File: src/rtl/fifo_flex_if.sv
// Handshake bundle for fifo_flex: producer/consumer requests plus status.
// The master side drives requests; the FIFO implements the slave side.
interface fifo_flex_if #(
  parameter int DWIDTH = 32,
  parameter int DEPTH  = 16
);
  logic                     clear;
  logic                     write;
  logic [DWIDTH-1:0]        din;
  logic                     full;
  logic                     almost_full;
  logic                     read;
  logic [DWIDTH-1:0]        dout;
  logic                     empty;
  logic                     almost_empty;
  logic [$clog2(DEPTH):0]   count;
  logic                     overflow;
  logic                     underflow;

  modport master (
    output clear, write, din, read,
    input  full, almost_full, dout, empty, almost_empty, count, overflow, underflow
  );

  modport slave (
    input  clear, write, din, read,
    output full, almost_full, dout, empty, almost_empty, count, overflow, underflow
  );
endinterface

File: src/rtl/fifo_flex.sv
// Single-clock FIFO with registered or fall-through read, occupancy count,
// almost-full/almost-empty thresholds, synchronous clear and sticky errors.
module fifo_flex #(
  parameter int DWIDTH    = 32,
  parameter int DEPTH     = 16,
  parameter bit FWFT      = 1'b0,
  parameter int AFULL_TH  = 14,
  parameter int AEMPTY_TH = 2
) (
  input logic       clk,
  input logic       rst_n,
  fifo_flex_if.slave bus
);
  localparam int AW = $clog2(DEPTH);
  localparam int PW = AW + 1;
  localparam logic [PW-1:0] AF_TH    = PW'(AFULL_TH);
  localparam logic [PW-1:0] AE_TH    = PW'(AEMPTY_TH);
  localparam logic [PW-1:0] FULL_CNT = PW'(DEPTH);

  logic [DWIDTH-1:0] mem [DEPTH];

  logic [PW-1:0]     wr_ptr, rd_ptr;
  logic [PW-1:0]     wr_ptr_next, rd_ptr_next, count_next;
  logic [PW-1:0]     count_reg;
  logic              empty_reg, full_reg, almost_empty_reg, almost_full_reg;
  logic              overflow_reg, underflow_reg;
  logic [DWIDTH-1:0] hold_reg;
  logic [DWIDTH-1:0] head;
  logic              wr_accept, rd_accept;

  // Accept decisions use the registered (pre-edge) flags only, so a read
  // never makes room for a same-cycle write and vice versa.
  assign wr_accept = bus.write && !full_reg;
  assign rd_accept = bus.read && !empty_reg;
  assign head      = mem[rd_ptr[AW-1:0]];

  // Next pointers; occupancy is the pointer difference, with the extra MSB
  // telling a full FIFO (difference DEPTH) from an empty one.
  always_comb begin
    wr_ptr_next = wr_ptr;
    rd_ptr_next = rd_ptr;
    if (wr_accept) wr_ptr_next = wr_ptr + PW'(1);
    if (rd_accept) rd_ptr_next = rd_ptr + PW'(1);
    count_next = wr_ptr_next - rd_ptr_next;
  end

  // Storage write port; contents are never reset or cleared.
  always_ff @(posedge clk) begin
    if (wr_accept && !bus.clear) mem[wr_ptr[AW-1:0]] <= bus.din;
  end

  // Pointers, count, registered flags, sticky errors and read-data holder.
  always_ff @(posedge clk or negedge rst_n) begin
    if (!rst_n) begin
      wr_ptr           <= '0;
      rd_ptr           <= '0;
      count_reg        <= '0;
      empty_reg        <= 1'b1;
      full_reg         <= 1'b0;
      almost_empty_reg <= 1'b1;
      almost_full_reg  <= 1'b0;
      overflow_reg     <= 1'b0;
      underflow_reg    <= 1'b0;
      hold_reg         <= '0;
    end else if (bus.clear) begin
      wr_ptr           <= '0;
      rd_ptr           <= '0;
      count_reg        <= '0;
      empty_reg        <= 1'b1;
      full_reg         <= 1'b0;
      almost_empty_reg <= 1'b1;
      almost_full_reg  <= 1'b0;
      overflow_reg     <= 1'b0;
      underflow_reg    <= 1'b0;
    end else begin
      wr_ptr           <= wr_ptr_next;
      rd_ptr           <= rd_ptr_next;
      count_reg        <= count_next;
      empty_reg        <= (count_next == '0);
      full_reg         <= (count_next == FULL_CNT);
      almost_empty_reg <= (count_next <= AE_TH);
      almost_full_reg  <= (count_next >= AF_TH);
      if (bus.write && full_reg) overflow_reg <= 1'b1;
      if (bus.read && empty_reg) underflow_reg <= 1'b1;
      if (rd_accept) hold_reg <= head;
    end
  end

  // Registered mode shows the last popped word; fall-through mode shows the
  // head while data is present and the last popped word otherwise.
  generate
    if (FWFT) begin : g_fwft
      assign bus.dout = empty_reg ? hold_reg : head;
    end else begin : g_reg
      assign bus.dout = hold_reg;
    end
  endgenerate

  assign bus.count        = count_reg;
  assign bus.empty        = empty_reg;
  assign bus.full         = full_reg;
  assign bus.almost_empty = almost_empty_reg;
  assign bus.almost_full  = almost_full_reg;
  assign bus.overflow     = overflow_reg;
  assign bus.underflow    = underflow_reg;
endmodule

File: src/flat_wrapper.sv
// flat-port wrapper written by rule: the top's interface ports become plain ports
module fifo_flex_flat 
#(
  parameter int DWIDTH    = 32,
  parameter int DEPTH     = 16,
  parameter bit FWFT      = 1'b0,
  parameter int AFULL_TH  = 14,
  parameter int AEMPTY_TH = 2
)
  (clk, rst_n, bus_clear, bus_write, bus_din, bus_read, bus_full, bus_almost_full, bus_dout, bus_empty, bus_almost_empty, bus_count, bus_overflow, bus_underflow);
  fifo_flex_if #(.DWIDTH(DWIDTH), .DEPTH(DEPTH)) bus_i ();
  input logic clk;
  input logic rst_n;
  input wire logic [$bits(bus_i.clear)-1:0] bus_clear;
  input wire logic [$bits(bus_i.write)-1:0] bus_write;
  input wire logic [$bits(bus_i.din)-1:0] bus_din;
  input wire logic [$bits(bus_i.read)-1:0] bus_read;
  output wire logic [$bits(bus_i.full)-1:0] bus_full;
  output wire logic [$bits(bus_i.almost_full)-1:0] bus_almost_full;
  output wire logic [$bits(bus_i.dout)-1:0] bus_dout;
  output wire logic [$bits(bus_i.empty)-1:0] bus_empty;
  output wire logic [$bits(bus_i.almost_empty)-1:0] bus_almost_empty;
  output wire logic [$bits(bus_i.count)-1:0] bus_count;
  output wire logic [$bits(bus_i.overflow)-1:0] bus_overflow;
  output wire logic [$bits(bus_i.underflow)-1:0] bus_underflow;
  assign bus_i.clear = bus_clear;
  assign bus_i.write = bus_write;
  assign bus_i.din = bus_din;
  assign bus_i.read = bus_read;
  assign bus_full = bus_i.full;
  assign bus_almost_full = bus_i.almost_full;
  assign bus_dout = bus_i.dout;
  assign bus_empty = bus_i.empty;
  assign bus_almost_empty = bus_i.almost_empty;
  assign bus_count = bus_i.count;
  assign bus_overflow = bus_i.overflow;
  assign bus_underflow = bus_i.underflow;
  fifo_flex #(.DWIDTH(DWIDTH), .DEPTH(DEPTH), .FWFT(FWFT), .AFULL_TH(AFULL_TH), .AEMPTY_TH(AEMPTY_TH)) u_core (.clk(clk), .rst_n(rst_n), .bus(bus_i));
endmodule
File: config.mk
export PLATFORM = ihp-sg13g2
export DESIGN_NAME = fifo_flex_flat
export DESIGN_NICKNAME = d
export VERILOG_FILES = /design/src/rtl/fifo_flex_if.sv /design/src/rtl/fifo_flex.sv /design/src/flat_wrapper.sv
export SDC_FILE = /design/constraint.sdc
export NUM_CORES = 1
export LEC_CHECK = 0
export ABC_AREA = 1
export BUFFER_PORTS_ARGS = -buffer_cell sg13g2_buf_2
export CAP_MARGIN = 15
export CORE_UTILIZATION = 30
export CTS_CLUSTER_DIAMETER = 200
export DETAILED_ROUTE_END_ITERATION = 10
export GPL_TIMING_DRIVEN = 0
export HOLD_SLACK_MARGIN = 0.08
export RECOVER_POWER = 25
export SLEW_MARGIN = 20
export SYNTH_ARGS = -nofsm -noshare
export SYNTH_HDL_FRONTEND = slang
export SYNTH_SLANG_ARGS = --single-unit
File: constraint.sdc
create_clock -name clk -period 2.09 [get_ports clk]
set_input_delay 0.5225 -clock clk [delete_from_list [all_inputs] [get_ports clk]]
set_output_delay 0.5225 -clock clk [all_outputs]
set_load 0.02 [all_outputs]
==> results_dict.tcl, run 1 <==
set metrics [dict create \
    worstSetupPathType "in2reg" \
    start_util_pct 30.3 \
    insertion_delay_ns 0.34 \
    max_stage_delay_ns 0.32 \
    clk_path_buf_depth 3 \
    cts_setup_buffers 0 \
    end_kind "flop" \
    rr_endpoint "u_core.bus.dout[11]" \
    gp_congestion 0.509 \
    final_layout_size_suffix_gt1_share_pct 5.90 \
    diodes 0 \
    yosysTopAreaCell "dfrbpq_1" \
    r2r_start "u_core.rd_ptr[2]" \
    synthToLayoutAreaGrowth_pct 22.4 \
    finalSetupViolations 0 \
    ys_seq_elements 565 \
    grt_overflow 0 \
    io_pins 80 \
    hold_path.startpoint "u_core.bus.underflow" \
    drv_slew 0 \
    dp_hpwl_um 131000 \
    arrival_ns 2.27 \
    setup.worst_path.start_class "primary input" \
    rsz0062_at_grt "false" \
    clock-sinks 565 \
    first_global_vias 24000 \
    final_hold_viol_count 0 \
    cts_root_buffer "buf_16" \
    hold_path_end "u_core.bus.underflow" \
    detail_route.iter0.violations 2871 \
    avgSynthCellArea_um2 15.8 \
    clkPwrFrac_pct 33.1 \
    status "finished, violations left" \
    p_switching_mw 6.59 \
    clk_pin_slew_ns 0.02 \
    synth.area.top_cells "dfrbpq_1 57%, o21ai_1 15%, nand2_1 8.8%" \
    fp-row-count 105 \
    relSlewSlack_pct 80.1 \
    seq_area_um2 27700 \
    nets 4032 \
    drc 0 \
    ys_warn_count 1 \
    cts_tree "built" \
    drv_fanout 1 \
    yosysUniqueCellTypes 30 \
    die_w_um 436 \
    cts_buffers 88 \
    crit_slowest_cell "buf_1" \
    multiInputGateArea_um2 17000 \
    synth_top_cell_area_share_pct 57.5 \
    port-buffer-count 78 \
    internal-power_mw 24.6 \
    largest_reg_flops 512 \
    rrSetupSlack_ns 0.05 \
    firstDrtPassIters 5 \
    violations "max-fanout violations" \
    wirelength_um 166000 \
    reg2regPathDepth 11 \
    worst_pin_slew_ns 0.498 \
    comb_power_share_pct 12.2 \
    powerDensity_nw_per_um2 530 \
    finalCritPeriodShare_pct 99.1 \
    final_cell_mix "795 x o21ai_1, 587 x nand2_1, 565 x dfrbpq_1, 512 x tiehi, 487 x buf_1" \
    hp-class "reg2reg" \
    final_common_cell "o21ai_1" \
    core_area_um2 159000 \
    min_delay_path_depth 2 \
    wl_per_cell_um 41.6 \
    setup_tns_ns 0 \
    cp.required_ns 2.28 \
    routed_via_density 6.55 \
    hold_ws_ns 0.282 \
    dieHeight_um 436 \
    route.vias.total 26200 \
    drtAntennaViolNets 0 \
    max_freq_ghz 0.483 \
    vdd_drop_max_uv 14700 \
    grt_util_all_layers_pct 11.1 \
    die_area_um2 190000 \
    yosysSeqAreaShare_pct 57.5 \
    crit_top_cell "buf_1" \
    crit_chain "buf_2, buf_1, nor4_1, buf_1, nand3_1, buf_1, buf_1, buf_1, buf_1, nand2_1, o21ai_1" \
    taps 0 \
    power_frac_seq_pct 54.8 \
    crit_path_max_fanout 8 \
    netSwitchingFraction_pct 21.1 \
    layout_min_cycle_time_ns 2.07 \
    drv_cap 0 \
    cts_max_level 4 \
    clock_skew_ns 0.00969 \
    p_leak_nw 6520 \
    antenna_found_initial 0 \
    synthCells 3050 \
    grt_pass1_wl_um 224000 \
    fill_cells 10100 \
    syn_area_um2 48100 \
    grt_max_degree 17 \
]
==> per-layer routing <==
metal / global-route usage, % / vias to the layer above / wire length, um
Metal1: - / 11900 / -
Metal2: 24.7 / 12200 / 69700
Metal3: 18.4 / 1867 / 75000
Metal4: 1.41 / 182 / 18400
Metal5: 0.502 / - / 3420
==> timing repair <==
| item | CTS | global route |
|---|---|---|
| endpoints found under the hold margin | 0 | 0 |
| cloned | 0 | 0 |
| hold buffers | 0 | 0 |
| resized for setup | 27 | 42 |
| setup endpoints to repair | 32 | 40 |
| pin swaps | 2 | 4 |
==> cells in the mapped netlist <==
cell type    n
a21o_1      17
buf_8        2
tiehi        1
inv_1      241
nand2_2     11
nor4_1       2
a21oi_1    231
nand3b_1    25
o21ai_1    795
inv_2        1
buf_16       1
buf_4        2
nor2_2       7
xnor2_1      5
xor2_1       4
nand3_1    131
buf_1      221
nand2b_1    74
and2_1       6
nand2_1    585
nor3_2       1
inv_4        1
buf_2       40
mux2_1       3
a21oi_2      1
nor3_1       9
a22oi_1      8
nor2b_1      1
dfrbpq_1   565
nor2_1      59
==> power groups by stage <==
stage          Clock, mW  Combinational [mW]  Sequential (mW)
4_1_cts             10.3                3.79             17.1
3_3_place_gp           0                3.53             17.2
2_1_floorplan          0                2.11             17.2
6_report            10.3                3.80             17.1
3_5_place_dp           0                3.77             17.2
5_1_grt             10.7                4.16             17.2
==> cells by family (layout without fill, tap and decap cells) <==
logic type | count (synthesis) | after routing | synth area share (%)
simple gates | 911 | 911 | 15.0
compound gates | 1052 | 1052 | 20.0
buf+inv | 509 | 951 | 7.10
other cells | 1 | 512 | 0.0151
flops | 565 | 565 | 57.5
mux | 3 | 3 | 0.113
xor+xnor | 9 | 9 | 0.271
==> worst max path at each step <==
stage	depth (start not counted)	slack (ns)	end	startpoint
4_1_cts	13	0.005	u_core.bus.dout[0]	u_core.rd_ptr[2]
5_1_grt	12	0.004	u_core.bus.dout[31]	u_core.rd_ptr[2]
3_5_place_dp	13	-0.33	u_core.bus.dout[0]	u_core.rd_ptr[2]
2_1_floorplan	8	0.49	u_core.bus.full	bus_read
6_report	11	0.02	u_core.mem[12][26]	bus_clear
3_3_place_gp	7	-0.02	u_core.bus.dout[13]	bus_read
==> final cells by class <==
cell class / instances / share of cell area (%)
clock buffer: 98 / 7.50
tie: 512 / 6.30
buffer: 266 / 3.52
timing repair buffer: 344 / 4.61
sequential: 565 / 47.0
inverter: 243 / 2.25
multi-input combinational: 1975 / 28.9
==> critical path: cells and delay by family <==
family | cells | cell delay, ns
AOI/OAI and AO/OA | 1 | 0.07
and+or+nand+nor | 3 | 0.27
buffers and inverters | 7 | 1.40
==> stage by stage <==
step / area, um2 / setup slack (ns) / total power, mW / cells / utilization, %
3_5_place_dp: 54500 / -0.334 / 21.0 / 3905 / 34.3
4_1_cts: 59000 / 0.00508 / 31.1 / 4003 / 37.1
6_report: 59000 / 0.0183 / 31.2 / 4003 / 37.1
3_3_place_gp: 52600 / -0.0194 / 20.7 / 3639 / 33.1
2_1_floorplan: 51900 / 0.487 / 19.4 / 3561 / -
5_1_grt: 59000 / 0.00403 / 32.0 / 4003 / 37.1
No activity file was read; power rests on OpenSTA's default activity.
==> run 2: changes to the inputs <==
--- a/config.mk
+++ b/config.mk
@@ -8,11 +8,14 @@
 export ABC_AREA = 1
 export BUFFER_PORTS_ARGS = -buffer_cell sg13g2_buf_2
 export CAP_MARGIN = 15
-export CORE_UTILIZATION = 30
+export CELL_PAD_IN_SITES_DETAIL_PLACEMENT = 0
+export CELL_PAD_IN_SITES_GLOBAL_PLACEMENT = 1
+export CORE_UTILIZATION = 53
 export CTS_CLUSTER_DIAMETER = 200
 export DETAILED_ROUTE_END_ITERATION = 10
 export GPL_TIMING_DRIVEN = 0
 export HOLD_SLACK_MARGIN = 0.08
+export PLACE_DENSITY = 0.95
 export RECOVER_POWER = 25
 export SLEW_MARGIN = 20
 export SYNTH_ARGS = -nofsm -noshare
==> run 2 against run 1 <==
Against the previous run: the run still ends with max-fanout violations unresolved; clock power about the same; final cell count is essentially flat; die area is 40% lower; largest cell class unchanged; global-route usage increased by 6.7 points; clock-buffer cell count is the same; clock skew is 0.0010 ns higher; via count up 0.25%; wire length decreased by 5.8%; non-clock buffer count decreased by 1; combinational power about the same; largest power group unchanged.
==> results_dict.tcl, run 2 (synthesis gave the netlist of run 1 again) <==
set metrics [dict create \
    relSlewSlack_pct 80.1 \
    cp.required_ns 2.31 \
    start_util_pct 53.6 \
    setup.worst_path.start_class "flop" \
    die_area_um2 113000 \
    core_area_um2 89900 \
    drtAntennaViolNets 0 \
    end_kind "flop" \
    firstDrtPassIters 5 \
    cts_buffers 88 \
    grt_max_degree 17 \
    violations "max-fanout violations" \
    drc 0 \
    arrival_ns 2.30 \
    worst_pin_slew_ns 0.498 \
    antenna_found_initial 0 \
    crit_end "u_core.bus.dout[23]" \
    crit_path_max_fanout 8 \
    clock_skew_ns 0.0107 \
    p_leak_nw 2260 \
    worstSetupPathType "reg2reg" \
    dp_hpwl_um 123000 \
    nets 4031 \
    crit_start "u_core.rd_ptr[1]" \
    taps 0 \
    powerDensity_nw_per_um2 528 \
    layout_min_cycle_time_ns 2.08 \
    fill_cells 4485 \
    setup_tns_ns 0 \
    final_hold_viol_count 0 \
    status "finished, violations left" \
    final_common_cell "o21ai_1" \
    final_layout_size_suffix_gt1_share_pct 5.62 \
    cts_tree "built" \
    postLayoutCellArea_um2 58900 \
    final_cells 4002 \
    route.vias.total 26300 \
    grt_overflow 0 \
    grt_util_all_layers_pct 17.8 \
    cts_setup_buffers 0 \
    wl_metal4_um 21800 \
    drv_cap 0 \
    insertion_delay_ns 0.34 \
    drt-metal2-wl_um 62500 \
    die_w_um 336 \
    wl_per_cell_um 39.2 \
    rsz0062_at_grt "true" \
    postPlaceCellArea_um2 54500 \
    fp-row-count 79 \
    drv_fanout 1 \
    hold_buffers 0 \
    io_pins 80 \
    diodes 0 \
    detail_route.iter0.violations 2985 \
    rr_endpoint "u_core.bus.dout[23]" \
    place_ws_ns -0.369 \
    grt_pass1_wl_um 214000 \
    final_cell_mix "795 x o21ai_1, 587 x nand2_1, 565 x dfrbpq_1, 512 x tiehi, 496 x buf_1" \
    reg2regPathDepth 9 \
    finalCritPeriodShare_pct 99.7 \
    wirelength_um 157000 \
    place_inst 3904 \
    dieHeight_um 336 \
    largest_reg_flops 512 \
    clk_pin_slew_ns 0.02 \
    final_util_pct 65.5 \
    cts_root_buffer "buf_16" \
    max_freq_ghz 0.480 \
    r2r_start "u_core.rd_ptr[1]" \
    worst_slack_ns 0.00638 \
    clock-sinks 565 \
    hp-class "reg2reg" \
    gp_congestion 0.525 \
    synthToLayoutAreaGrowth_pct 22.4 \
    clk_path_buf_depth 3 \
    finalSetupViolations 0 \
    port-buffer-count 78 \
    cts_max_level 4 \
    first_global_vias 24500 \
    drv_slew 0 \
    rrSetupSlack_ns 0.006 \
    wl_metal3_um 70700 \
    vdd_drop_max_uv 42800 \
    routed_via_density 6.56 \
]
run 2: metrics by stage:
stage | power, mW | hold slack (ns)
after floorplan | 19.4 | 0.266
after detailed placement | 20.9 | 0.276
after global routing | 31.8 | 0.297
final | 31.1 | 0.276
after global placement | 20.6 | 0.274
after CTS | 31.0 | 0.282
run 2: layer usage:
layer,vias to the layer above,share of wire (%),global-route usage (%)
Metal4,174,14,3.88
Metal2,12200,40,38.5
Metal3,1975,45,29.5
Metal1,11900,-,-
Metal5,-,1.1,0.283
run 2: area by class of cell:
type | instances | area, um2 | area share [%]
sequential | 565 | 27700 | 47.0
multi-input combinational | 1975 | 17000 | 28.9
clock buffer | 98 | 4420 | 7.51
tie | 512 | 3720 | 6.31
timing repair buffer | 343 | 2670 | 4.53
buffer | 266 | 2080 | 3.54
inverter | 243 | 1320 | 2.25
run 2: how the worst min path moves through the flow:
stage,to,from,depth (start not counted),slack (ns)
after CTS,u_core.bus.underflow,u_core.bus.underflow,2,0.28
final,u_core.bus.underflow,u_core.bus.underflow,2,0.28
after detailed placement,u_core.bus.underflow,u_core.bus.underflow,2,0.28
after floorplan,u_core.mem[13][0],u_core.mem[13][0],2,0.27
after global placement,u_core.bus.underflow,u_core.bus.underflow,2,0.27
after global routing,u_core.mem[1][7],u_core.mem[1][7],2,0.30
run 2: power by group:
group | total, mW | switching [mW] | internal [mW]
combinational | 3.79 | 2.54 | 1.25
sequential | 17.1 | 0.489 | 16.6
clock | 10.2 | 3.44 | 6.77
run 2: critical path, cell delays in order (launching register included):
cell and delay, ns:
dfrbpq_1 0.17, buf_2 0.08, buf_1 0.21, buf_1 0.23, buf_2 0.27, buf_1 0.25, buf_1 0.38, nand3b_1 0.17
nand3_1 0.13, o21ai_1 0.07
run 2: what timing repair did:
action,CTS,global route
resized for setup,20,33
hold endpoints to repair,0,0
endpoints found under the setup margin,31,32
pin swaps,1,5
==> run 3: changes to the inputs <==
--- a/config.mk
+++ b/config.mk
@@ -17,6 +17,7 @@
 export HOLD_SLACK_MARGIN = 0.08
 export PLACE_DENSITY = 0.95
 export RECOVER_POWER = 25
+export SETUP_SLACK_MARGIN = 0.3
 export SLEW_MARGIN = 20
 export SYNTH_ARGS = -nofsm -noshare
 export SYNTH_HDL_FRONTEND = slang
==> run 3 against run 2 <==
Against the previous run: the run still ends with max-fanout violations unresolved; cell area rose by 1.0%; total power up 0.29%; global-route usage barely moved; first-iteration DRC count shrank 0.37%; combinational power grew 2%; largest cell class unchanged.
==> results_dict.tcl, run 3 (synthesis gave the netlist of run 1 again) <==
set metrics [dict create \
    status "finished, violations left" \
    violations "max-fanout violations" \
    cp.required_ns 2.29 \
    crit_top_cell "buf_1" \
    netSwitchingFraction_pct 20.8 \
    internal-power_mw 24.7 \
    hold_ws_ns 0.276 \
    drv_cap 0 \
    grt_pass1_wl_um 215000 \
    setup_tns_ns 0 \
    worst_slack_ns 0.118 \
    min_delay_path_depth 2 \
    drc 0 \
    wl_per_cell_um 39.3 \
    final_util_pct 66.2 \
    rsz0062_at_grt "true" \
    io_pins 80 \
    end_kind "flop" \
    diodes 0 \
    p_leak_nw 2250 \
    layout_min_cycle_time_ns 1.97 \
    dp_hpwl_um 123000 \
    crit_chain "buf_1, buf_1, inv_1, nand3_1, buf_1, buf_1, buf_1, buf_1, nand2_1, o21ai_1" \
    clock_skew_ns 0.00991 \
    insertion_delay_ns 0.34 \
    final_cells 4003 \
    place_inst 3904 \
    wirelength_um 157000 \
    reg2regPathDepth 12 \
    cts_buffers 88 \
    start_util_pct 53.6 \
    power_frac_seq_pct 54.8 \
    grt_util_all_layers_pct 17.8 \
    clock-sinks 565 \
    gp_congestion 0.525 \
    rrSetupSlack_ns 0.18 \
    max_freq_ghz 0.507 \
    crit_path_max_fanout 8 \
    antenna_found_initial 0 \
    cts_root_buffer "buf_16" \
    postPlaceCellArea_um2 54500 \
    rr_endpoint "u_core.bus.dout[0]" \
    core_area_um2 89900 \
    first_global_vias 24500 \
    final_layout_size_suffix_gt1_share_pct 8.07 \
    final_cell_mix "795 x o21ai_1, 585 x nand2_1, 565 x dfrbpq_1, 512 x tiehi, 404 x buf_1" \
    crit_slowest_cell "buf_1" \
    relSlewSlack_pct 80.3 \
    routed_via_density 6.58 \
    finalCritPeriodShare_pct 94.3 \
    grt_max_degree 17 \
    final_common_cell "o21ai_1" \
    hold_path.startpoint "u_core.bus.underflow" \
    synthToLayoutAreaGrowth_pct 23.6 \
    cts_max_level 4 \
    drv_slew 0 \
    power.total_mw 31.2 \
    clkPwrFrac_pct 32.8 \
    fp-row-count 79 \
    cts_tree "built" \
    final_hold_viol_count 0 \
    firstDrtPassIters 5 \
    powerDensity_nw_per_um2 524 \
    place_ws_ns -0.369 \
    clk_path_buf_depth 3 \
    worstSetupPathType "in2reg" \
    drv_fanout 1 \
    vdd_drop_max_uv 46300 \
    nets 4032 \
    r2r_start "u_core.rd_ptr[0]" \
    drtAntennaViolNets 0 \
    finalSetupViolations 0 \
    grt_overflow 0 \
    detail_route.iter0.violations 2974 \
    die_area_um2 113000 \
    dieHeight_um 336 \
    hold_path_end "u_core.bus.underflow" \
    max_stage_delay_ns 0.26 \
    largest_reg_flops 512 \
    p_switching_mw 6.50 \
    die_w_um 336 \
    comb_power_share_pct 12.4 \
    taps 0 \
    port-buffer-count 78 \
    setup.worst_path.start_class "primary input" \
    worst_pin_slew_ns 0.494 \
    clk_pin_slew_ns 0.03 \
    arrival_ns 2.17 \
    hp-class "reg2reg" \
    route.vias.total 26300 \
    postLayoutCellArea_um2 59500 \
]
## run 3: power groups by stage
stage / clock network (mW) / logic [mW] / registers [mW]
finish: 10.2 / 3.87 / 17.1
global route: 10.5 / 4.16 / 17.2
CTS: 10.1 / 3.77 / 17.1
detailed placement: 0 / 3.69 / 17.2
global placement: 0 / 3.45 / 17.2
floorplan: 0 / 2.11 / 17.2
## run 3: what timing repair did
| item | 4_1_cts | 5_1_grt |
|---|---|---|
| endpoints found under the setup margin | 101 | 292 |
| setup buffers | 0 | 1 |
| hold buffers | 0 | 0 |
| gates resized for setup | 132 | 93 |
| pin swaps | 11 | 13 |
## run 3: worst max path at each step
stage                                start             endpoint  slack, ns  depth (start not counted)
after floorplan                   bus_read      u_core.bus.full       0.49                          8
after global placement            bus_read  u_core.bus.dout[13]      -0.09                          7
after detailed placement         bus_clear  u_core.bus.dout[13]      -0.37                          8
after CTS                 u_core.rd_ptr[2]   u_core.bus.dout[0]       0.26                         12
after global routing      u_core.wr_ptr[0]    u_core.mem[2][29]       0.12                          9
final                            bus_clear    u_core.mem[13][8]       0.12                         10
## run 3: layout make-up
type / count / area, um2
fill: 4429 / 30400
sequential: 565 / 27700
multi-input combinational: 1975 / 17000
clock buffer: 98 / 4420
tie: 512 / 3720
timing repair buffer: 344 / 3120
buffer: 266 / 2200
inverter: 243 / 1330
## run 3: per-layer routing
layer	track usage, %	vias up	wire, um
Metal5	0.332	-	1690
Metal4	4.02	150	22900
Metal3	29.5	2036	70600
Metal2	38.4	12200	62100
Metal1	-	11900	-
## run 3: worst max-delay path, delay by kind of cell
family          cells  cell delay, ns
compound gates      1            0.08
simple gates        2            0.20
buf+inv             7            1.35
